<file path="src/rtl/sobel_frame_loader_if.sv">
// Pixel stream handshake between a raster source and the sobel frame loader.
interface sobel_frame_loader_if;
  logic [7:0] tdata;
  logic       tvalid;
  logic       tlast;
  logic       tready;

  modport master (output tdata, output tvalid, output tlast, input tready);
  modport slave  (input tdata, input tvalid, input tlast, output tready);
endinterface

</file>
<file path="src/rtl/sobel_frame_loader.sv">
// Stores one raster-order pixel frame into the sobel indata memory at {Y,X},
// then holds sobel ap_start until ap_done and reports frame completion.
module sobel_frame_loader #(
  parameter int unsigned IMG_W   = 512,
  parameter int unsigned IMG_H   = 512,
  parameter int unsigned COORD_W = 9
) (
  input  logic                   ap_clk,
  input  logic                   ap_rst,
  sobel_frame_loader_if.slave    s,
  output logic [2*COORD_W-1:0]   mem_address0,
  output logic                   mem_ce0,
  output logic                   mem_we0,
  output logic [7:0]             mem_d0,
  output logic                   sobel_start,
  input  logic                   sobel_done,
  output logic                   busy,
  output logic                   frame_done,
  output logic                   line_err,
  output logic [15:0]            frame_cnt
);

  localparam logic [1:0] S_IDLE = 2'd0;
  localparam logic [1:0] S_LOAD = 2'd1;
  localparam logic [1:0] S_RUN  = 2'd2;
  localparam logic [1:0] S_DONE = 2'd3;

  localparam logic [COORD_W-1:0] X_LAST = COORD_W'(IMG_W - 1);
  localparam logic [COORD_W-1:0] Y_LAST = COORD_W'(IMG_H - 1);

  logic [1:0]         state, state_nxt;
  logic [COORD_W-1:0] x, y, x_nxt, y_nxt;
  logic               accept;
  logic               x_last;

  // Ready is a pure state decode, forced low while reset is held.
  assign s.tready    = ~ap_rst & ((state == S_IDLE) | (state == S_LOAD));
  assign accept      = s.tvalid & s.tready;
  assign x_last      = (x == X_LAST);

  assign sobel_start = (state == S_RUN);
  assign busy        = (state != S_IDLE);
  assign frame_done  = (state == S_DONE);

  // x/y are always zero in IDLE, so IDLE and LOAD share the addressing path.
  always_comb begin
    state_nxt = state;
    x_nxt     = x;
    y_nxt     = y;
    case (state)
      S_IDLE, S_LOAD: begin
        if (accept) begin
          state_nxt = S_LOAD;
          if (x_last) begin
            x_nxt = '0;
            if (y == Y_LAST) begin
              y_nxt     = '0;
              state_nxt = S_RUN;
            end else begin
              y_nxt = y + COORD_W'(1);
            end
          end else begin
            x_nxt = x + COORD_W'(1);
          end
        end
      end
      S_RUN:   if (sobel_done) state_nxt = S_DONE;
      S_DONE:  state_nxt = S_IDLE;
      default: state_nxt = S_IDLE;
    endcase
  end

  always_ff @(posedge ap_clk or posedge ap_rst) begin
    if (ap_rst) begin
      state <= S_IDLE;
      x     <= '0;
      y     <= '0;
    end else begin
      state <= state_nxt;
      x     <= x_nxt;
      y     <= y_nxt;
    end
  end

  // Memory write port lags acceptance by one cycle; address/data hold when idle.
  always_ff @(posedge ap_clk or posedge ap_rst) begin
    if (ap_rst) begin
      mem_ce0      <= 1'b0;
      mem_we0      <= 1'b0;
      mem_address0 <= '0;
      mem_d0       <= '0;
    end else begin
      mem_ce0 <= accept;
      mem_we0 <= accept;
      if (accept) begin
        mem_address0 <= {y, x};
        mem_d0       <= s.tdata;
      end
    end
  end

  // tlast must coincide with the last column; a mismatch is sticky until reset.
  always_ff @(posedge ap_clk or posedge ap_rst) begin
    if (ap_rst) begin
      line_err  <= 1'b0;
      frame_cnt <= '0;
    end else begin
      if (accept && (s.tlast != x_last)) line_err <= 1'b1;
      if ((state == S_RUN) && sobel_done) frame_cnt <= frame_cnt + 16'd1;
    end
  end

endmodule

</file>
<file path="src/flat_wrapper.sv">
// flat-port wrapper written by rule: the top's interface ports become plain ports
module sobel_frame_loader_flat 
#(
  parameter int unsigned IMG_W   = 512,
  parameter int unsigned IMG_H   = 512,
  parameter int unsigned COORD_W = 9
)
  (ap_clk, ap_rst, mem_address0, mem_ce0, mem_we0, mem_d0, sobel_start, sobel_done, busy, frame_done, line_err, frame_cnt, s_tdata, s_tvalid, s_tlast, s_tready);
  sobel_frame_loader_if s_i ();
  input  logic ap_clk;
  input  logic ap_rst;
  output logic [2*COORD_W-1:0] mem_address0;
  output logic mem_ce0;
  output logic mem_we0;
  output logic [7:0] mem_d0;
  output logic sobel_start;
  input  logic sobel_done;
  output logic busy;
  output logic frame_done;
  output logic line_err;
  output logic [15:0] frame_cnt;
  input wire logic [$bits(s_i.tdata)-1:0] s_tdata;
  input wire logic [$bits(s_i.tvalid)-1:0] s_tvalid;
  input wire logic [$bits(s_i.tlast)-1:0] s_tlast;
  output wire logic [$bits(s_i.tready)-1:0] s_tready;
  assign s_i.tdata = s_tdata;
  assign s_i.tvalid = s_tvalid;
  assign s_i.tlast = s_tlast;
  assign s_tready = s_i.tready;
  sobel_frame_loader #(.IMG_W(IMG_W), .IMG_H(IMG_H), .COORD_W(COORD_W)) u_core (.ap_clk(ap_clk), .ap_rst(ap_rst), .s(s_i), .mem_address0(mem_address0), .mem_ce0(mem_ce0), .mem_we0(mem_we0), .mem_d0(mem_d0), .sobel_start(sobel_start), .sobel_done(sobel_done), .busy(busy), .frame_done(frame_done), .line_err(line_err), .frame_cnt(frame_cnt));
endmodule
</file>
<file path="config.mk">
export PLATFORM = asap7
export DESIGN_NAME = sobel_frame_loader_flat
export DESIGN_NICKNAME = d
export VERILOG_FILES = /design/src/rtl/sobel_frame_loader_if.sv /design/src/rtl/sobel_frame_loader.sv /design/src/flat_wrapper.sv
export SDC_FILE = /design/constraint.sdc
export NUM_CORES = 1
export LEC_CHECK = 0
export BUFFER_PORTS_ARGS = -buffer_cell BUFx2_ASAP7_75t_R
export CORE_AREA = 1.5 1.5 12.7 12.9
export CORNER = TC
export CTS_CLUSTER_DIAMETER = 5
export CTS_CLUSTER_SIZE = 8
export DETAILED_ROUTE_END_ITERATION = 6
export DIE_AREA = 0 0 14.2 14.4
export HOLD_SLACK_MARGIN = 3.0
export PLACE_DENSITY = 0.62
export SETUP_SLACK_MARGIN = 40.0
export SKIP_LAST_GASP = 1
export SLEW_MARGIN = 20
export SYNTH_ARGS = -nofsm -noshare
export SYNTH_HDL_FRONTEND = slang
export SYNTH_SLANG_ARGS = --single-unit
export TNS_END_PERCENT = 50
</file>
<file path="constraint.sdc">
# times in ps, capacitances in fF
create_clock -name ap_clk -period 428 [get_ports ap_clk]
set_clock_uncertainty 15 [all_clocks]
set_input_delay 42.8 -clock ap_clk [delete_from_list [all_inputs] [get_ports ap_clk]]
set_output_delay 42.8 -clock ap_clk [all_outputs]
set_load 1 [all_outputs]
</file>
==> results by group, run 1 <==
Global route
  • GR Util M2: 10.5%
  • Total Routing Usage GR: 4.96%
  • Vias in the first global route: 2,632
  • GR M3 Demand/Resource: 9.73%
  • M4 Usage GRT: roughly 1.6%
  • Layer with the highest usage: M2
  • Largest net degree at the start of global routing: 65
  • First-pass GRT wire length: 1.29 mm
  • Grt ovf: 0

Die
  • Die W: 14.2 um
  • Core area: 124 um2
  • Die area: 204 um2
  • Ports: 62
  • Die Ht: around 14 um
  • Row Count: 41
  • Initial Utilization: 34.7%

STA
  • Fin. Hold Viols: 0
  • Setup-failing EPs final: 0
  • Setup_tns: 0 ps
  • Worst slew pin tran: 190 ps
  • Slew Limit Fails: 0
  • Rel. slew slack: 40.6%
  • Period minus WS final: roughly 340 ps
  • Fmax: 2950 MHz
  • Worst setup margin: between 80 and 90 ps
  • Fin crit share: 79.3%
  • RSZ-0062 raised after global routing: no

Worst hold path
  • Hold Path Class: in2reg
  • Worst Hold Path EP: u_core.frame_cnt[1]
  • Hold path cells: 3
  • Hold_sp: sobel_done

Place
  • Place WS: 94.5 ps
  • # port buffers: 61
  • DPL Wire Length: 574 um
  • Placer congestion estimate: about 0.53

Worst setup path
  • Slowest-stage cell, CP: DFFASRHQNx1
  • CP dominant cell by count: OR5x1
  • Startpoint Class: register
  • Slowest Stage Delay on Critical Path: between 80 and 90 ps
  • Crit end category: register
  • R2r endpoint: u_core.y[7]
  • Worst setup path startpoint: u_core.x[0]
  • Arrival @ worst endpoint: roughly 370 ps
  • Worst reg2reg setup slack: 89 ps
  • R2R depth: 4
  • Worst r2r src: u_core.x[0]
  • Critical path required time: 458 ps
  • Worst Setup Path Type: reg2reg
  • Worst-path maximum fanout: 9
  • Cells along the critical path: OR5x1 -> OR5x1 -> OR5x1 -> XOR2x2

Pwr
  • Max VDD drop: slightly above 5 mV
  • Leakage power: around 35 nW
  • Power density over cell area: 10,500 mW/mm2

Clocking
  • Max H-tree Level: 3
  • Clock Latency Late Sink: just over 60 ps
  • Clock Path Buffers: 2
  • CTS root buf: BUFx4
  • CTS Buf Count: 9
  • CTS clk-pin slew, worst paths: ~22 ps
  • Clock Sinks: 64
  • Post-CTS Setup Bufs: 0
  • CTS tree: built

Routing
  • DR vias/cell: 5.61
  • Vias: 2,754
  • 1st-iter DRT viols: 41
  • Wire per inst: 1.62 um
  • First-pass detailed-route iteration total: 3
  • DR WL M3: 390 um
  • Routed Antenna Nets: 0
  • Final wirelength: 793 um
  • DRT M2 WL: 299 um
  • Drt drc: 0
  • DR WL M4: around 58 um

Synth
  • Synth unique cells: 23
  • Sequential share of the synthesized area: 56.4%
  • Syn avg cell area: 0.160 um2
  • Post-Synthesis Cell Area: 43.0 um2
  • Top cell type's share of synthesized area: 56.4%
  • Synth Warn #: 1
  • Cells after synthesis: 268
  • Synth area leaders: DFFASRHQNx1 (56%), XNOR2x2 (7.5%), OA21x2 (6.6%)
  • Synth Register Bits: 64
  • Area leader, netlist: DFFASRHQNx1

Final layout
  • Nets: 417
  • Area Growth Syn to Fin: 27.0%
  • Share of layout cells above drive strength 1: 40.6%
  • ANT cells: 0
  • Commonest non-fill, non-tap cell in the layout: BUFx2
  • Commonest non-fill, non-tap cells in the layout: BUFx2 (71), DFFASRHQNx1 (64), TIEHIx1 (64)

Run
  • # Max-Cap Violations: 0

Run status
  • Status: finished, final reports clean
## cells in the mapped netlist (all sizes together)
cell type   n
OAI21       3
OR3        10
OR2         9
NAND2      20
OR5         5
BUF        10
XNOR2      20
XOR2       10
NOR2        9
AND4        1
AO32        1
AND2        6
AND3        2
OR4        16
OA21       28
AO21        1
INV        51
DFFASRHQN  64
TIEHI       1
OAI22       1
## worst max-delay path: cells and delay by family (launching register included)
kind | cells | cell delay [ps]
flip-flops | 1 | 83
AND/OR/NAND/NOR | 3 | 188
XOR/XNOR | 1 | 35
## stage by stage
step           cells  cell area, um2  hold slack [ps]  power [mW]  utilization (%)
6_report         491            54.6             5.40       0.574             44.1
5_1_grt          491            54.6             3.77       0.596             44.1
4_1_cts          491            54.6             3.85       0.579             44.1
3_5_place_dp     467            52.1             52.8       0.440             42.1
3_3_place_gp     467            52.1             53.1       0.437             42.1
2_1_floorplan    331            45.8             52.1       0.392                -
## cell type report
cell class	count	area, um2
inverter	51	2.26
clock buffer	15	1.82
timing repair buffer	72	5.35
clock inverter	1	0.0729
fill	629	69.2
tie	64	2.80
tap	82	2.39
multi-input combinational	142	15.6
sequential	64	24.3
## worst max path at each step
stage | end | slack [ps] | depth (start not counted)
after global placement | u_core.y[7] | 99 | 4
after detailed placement | u_core.y[7] | 94 | 4
final | u_core.y[7] | 89 | 4
after floorplan | s_tready | 76 | 2
after global routing | u_core.y[7] | 81 | 4
after CTS | u_core.y[7] | 89 | 4
## state kept, by name, indices dropped and copies added (netlist names)
name,flops
u_core.y,9
u_core.state,2
u_core.mem_d0,8
u_core.mem_ce0,1
u_core.mem_address0,18
u_core.frame_cnt,16
u_core.line_err,1
u_core.x,9
## metal layers
metal,vias up,share of wire (%)
M7,-,0
M6,0,0
M5,0,5.5
M4,54,7.3
M3,138,49
M2,1511,38
M1,1051,-
## cells by family after synthesis
| logic type | Yosys count | share of synthesized area, % |
|---|---|---|
| xor gates and xnor gates | 30 | 11.2 |
| DFF | 64 | 56.4 |
| AOI/OAI and AO/OA | 34 | 8.27 |
| other | 1 | 0.102 |
| and+or+nand+nor | 78 | 16.9 |
| buffers and inverters | 61 | 7.12 |
## repair_timing
action                                 4_1_cts  5_1_grt
hold buffers                                 8        0
gates resized for setup                      0        0
endpoints found under the hold margin        8        0
## report_power, final
part           switching, mW  internal [mW]  total [mW]
Sequential            0.0460          0.231       0.277
Combinational         0.0662         0.0915       0.158
Clock                 0.0616         0.0780       0.140
Total                  0.174          0.400       0.574
No activity file was read; power rests on OpenSTA's default activity.
==> run 2: changes to the inputs <==
--- a/config.mk
+++ b/config.mk
@@ -5,15 +5,16 @@
 export SDC_FILE = /design/constraint.sdc
 export NUM_CORES = 1
 export LEC_CHECK = 0
+export ABC_AREA = 1
 export BUFFER_PORTS_ARGS = -buffer_cell BUFx2_ASAP7_75t_R
-export CORE_AREA = 1.5 1.5 12.7 12.9
+export CORE_AREA = 1.5 1.5 13.2 13.4
 export CORNER = TC
 export CTS_CLUSTER_DIAMETER = 5
 export CTS_CLUSTER_SIZE = 8
 export DETAILED_ROUTE_END_ITERATION = 6
-export DIE_AREA = 0 0 14.2 14.4
+export DIE_AREA = 0 0 14.7 14.9
 export HOLD_SLACK_MARGIN = 3.0
-export PLACE_DENSITY = 0.62
+export PLACE_DENSITY = 0.61
 export SETUP_SLACK_MARGIN = 40.0
 export SKIP_LAST_GASP = 1
 export SLEW_MARGIN = 20
==> constraint.sdc (replaced) <==
# times in ps, capacitances in fF
create_clock -name ap_clk -period 333 [get_ports ap_clk]
set_clock_uncertainty 15 [all_clocks]
set_input_delay 33.3 -clock ap_clk [delete_from_list [all_inputs] [get_ports ap_clk]]
set_output_delay 33.3 -clock ap_clk [all_outputs]
set_load 1 [all_outputs]
==> run 2 against run 1 <==
Effect of this change:
- critical path depth rose by 3
- cell count increased by 15%
- area after synthesis rose by 8.6%
- largest power group unchanged
- final area is 11% higher
- register-to-register slack got worse by 31 ps
- die area is 7.1% higher
- via count increased by 9.6%
- sequential cell count unchanged
- fmax is 23% higher
- sequential power is 8.3% higher
- hold slack better by 6.9 ps
==> results by group, run 2 <==
Synth
  • Area leader, netlist: DFFASRHQNx1
  • Asr flop ratio synth: 100% (unchanged)
  • Top cell type's share of synthesized area: 51.9% (-4.5 points)
  • Syn avg cell area: 0.152 um2 (-5.2%)
  • Synth Warn #: 1 (unchanged)
  • Synth area leaders: DFFASRHQNx1 (52%), NOR2x1 (9.6%), XOR2x2 (7.2%)
  • Synth unique cells: 28 (+22%)
  • Commonest cells post-synth: DFFASRHQNx1 (64), INVx1 (53), NOR2x1 (51)
  • Cells after synthesis: 307 (+15%)
  • Synth Register Bits: 64 (unchanged)
  • Sequential share of the synthesized area: 51.9% (-4.5 points)
  • Most frequent cell after synthesis: DFFASRHQNx1
  • Ys flop type: DFFASRHQNx1
  • Post-Synthesis Cell Area: 46.7 um2 (+8.6%)

Final layout
  • Commonest non-fill, non-tap cell in the layout: BUFx2
  • Nets: 488 (+17%)
  • Top Registers: u_core.mem_address0: 18 flops, u_core.frame_cnt: 16 flops
  • Area Growth Syn to Fin: 29.9%
  • Max FFs per register: 18 (unchanged)
  • Commonest non-fill, non-tap cells in the layout: BUFx2 (88), DFFASRHQNx1 (64), TIEHIx1 (64)
  • Register with the most flip-flops: u_core.mem_address0
  • Share of layout cells above drive strength 1: 34.7% (-5.9 points)
  • Fill cell count: 715 (+14%)
  • ANT cells: 0 (unchanged)
  • Post-route cell area: 60.7 um2 (+11%)

Routing
  • First-pass detailed-route iteration total: 4 (+1)
  • Vias: 3,019 (+9.6%)
  • DR vias/cell: 5.34 (-4.7%)
  • Drt drc: 0 (unchanged)
  • Final wirelength: 884 um (+11%)
  • 1st-iter DRT viols: 76 (+85%)
  • Wire per inst: 1.56 um (-3.1%)
  • Routed Antenna Nets: 0 (unchanged)

Worst setup path
  • R2R depth: 7 (+3)
  • Worst reg2reg setup slack: 57 ps (-31 ps)
  • Worst setup path startpoint: u_core.state[1]
  • R2r endpoint: u_core.x[6]
  • Worst-path maximum fanout: 25 (+16)
  • Worst r2r src: u_core.state[1]
  • Arrival @ worst endpoint: 306 ps (-63 ps)
  • Worst Setup Path Type: reg2reg
  • Startpoint Class: register
  • Crit end category: register
  • Critical path required time: 363 ps (-95 ps)
  • Worst Setup EP: u_core.x[6]

Pwr
  • Leakage power: 43.0 nW (+22%)
  • Max VDD drop: 3.91 mV (-24%)
  • Power density over cell area: 11,000 mW/mm2 (+5.0%)
  • Total Power: 670 uW (+17%)

Clocking
  • CTS tree: built
  • CTS clk-pin slew, worst paths: 21 ps (about the same)
  • CTS root buf: BUFx4
  • Clock Sinks: 64 (unchanged)
  • CTS Buf Count: 9 (unchanged)
  • Max H-tree Level: 3 (unchanged)
  • Clock Latency Late Sink: 62 ps (about the same)
  • Clock Path Buffers: 2 (unchanged)

STA
  • Fmax: 3620 MHz (+23%)
  • Worst slew pin tran: 91.0 ps (-99.0 ps)
  • Fin crit share: 82.8% (+3.5 points)
  • Setup-failing EPs final: 0 (unchanged)
  • Setup_tns: 0 ps (unchanged)
  • Fin. Hold Viols: 0 (unchanged)
  • RSZ-0062 raised after global routing: no
  • Period minus WS final: 276 ps (-63.6 ps)
  • Rel. slew slack: 71.6% (+31 points)
  • Slew Limit Fails: 0 (unchanged)
  • Hold slack: 12.3 ps (+6.93 ps)

Run
  • # Max-Cap Violations: 0 (unchanged)

Place
  • Placed Area: 56.2 um2 (+7.8%)
  • Placer congestion estimate: 0.525 (-1.2%)
  • # port buffers: 61 (unchanged)
  • DPL Wire Length: 656 um (+14%)

Die
  • Die W: 14.7 um (+3.5%)
  • Core area: 135 um2 (+9.4%)
  • Initial Utilization: 34.5% (-0.25 points)
  • Die Ht: 14.9 um (+3.5%)
  • Row Count: 43 (+4.9%)
  • Die area: 219 um2 (+7.1%)
  • Ports: 62 (unchanged)

Global route
  • Largest net degree at the start of global routing: 45 (-31%)
  • Total Routing Usage GR: 5.16% (+0.20 points)
  • Vias in the first global route: 2,963 (+13%)
  • First-pass GRT wire length: 1.44 mm (+12%)
  • Grt ovf: 0 (unchanged)

Worst hold path
  • Hold_sp: sobel_done
  • Hold Path Class: in2reg

Run status
  • Status: finished, final reports clean
==> run 2: cell types whose count changed after synthesis, moves of 6 or more <==
cell     delta
OR4x1      -11
NOR2x1     +42
AND3x1      +8
NAND3x1     +6
XOR2x2     +11
OA21x2     -25
OR2x2       -9
XNOR2x2    -17
AO21x1     +32
==> run 2: worst max-delay path: stages (launching register included) <==
cell         delay [ps]
DFFASRHQNx1          72
INVx4                19
NOR2x2               17
NAND2x2              16
BUFx10               34
OR3x1                41
OAI21x1              15
AND2x2               23
==> run 2: worst min-delay path by stage <==
stage / endpoint / slack, ps / cells after the start
after detailed placement: u_core.frame_cnt[7] / 50 / 2
after CTS: u_core.frame_cnt[15] / 10 / 4
after global placement: u_core.frame_cnt[7] / 50 / 2
final: u_core.frame_cnt[15] / 12 / 4
after floorplan: u_core.mem_d0[0] / 37 / 2
after global routing: u_core.frame_cnt[15] / 10 / 4
==> run 2: through the flow <==
| step | util (%) | setup WS, ps | instances |
|---|---|---|---|
| global route | 44.8 | 48.2 | 565 |
| finish | 44.8 | 57.1 | 565 |
| floorplan | - | 57.0 | 370 |
| global placement | 41.5 | 25.5 | 515 |
| detailed placement | 41.5 | 21.1 | 515 |
| CTS | 44.4 | 44.1 | 559 |
==> run 2: where the power goes <==
| part | switching (mW) | total [mW] | internal [mW] |
|---|---|---|---|
| sequential | 0.0439 | 0.300 | 0.256 |
| combinational | 0.0982 | 0.212 | 0.113 |
| clock | 0.0789 | 0.158 | 0.0793 |
==> run 2: cell families after synthesis <==
group,after synthesis,synth area share (%)
other cells,1,0.0936
simple gates,109,23.1
compound gates,44,8.80
flops,64,51.9
buf+inv,63,7.12
xor+xnor,26,8.99
==> run 2: layer usage <==
| metal | part of all wire (%) | routed length, um | up-vias | global-route usage [%] |
|---|---|---|---|---|
| M1 | - | - | 1200 | - |
| M2 | 40 | 357 | 1641 | 11.4 |
| M3 | 48 | 420 | 136 | 9.76 |
| M4 | 8.7 | 77 | 42 | 2.71 |
| M5 | 3.2 | 28 | 0 | 1.51 |
| M6 | 0 | 0 | 0 | 0 |
| M7 | 0 | 0 | - | 0 |
==> run 2: repair_timing <==
action | in CTS | in global routing
hold buffers | 25 | 0
endpoints found under the setup margin | 20 | 26
setup buffers | 4 | 6
pin swaps | 1 | 0
resized for setup | 1 | 2
endpoints found under the hold margin | 30 | 0
==> run 2: cell type report <==
class	count	area, um2	area share (%)
clock buffer	13	1.44	2.38
clock inverter	2	0.160	0.264
inverter	56	2.54	4.18
multi-input combinational	179	19.1	31.5
sequential	64	24.3	40.0
tap	86	2.51	4.13
tie	64	2.80	4.61
timing repair buffer	101	7.84	12.9
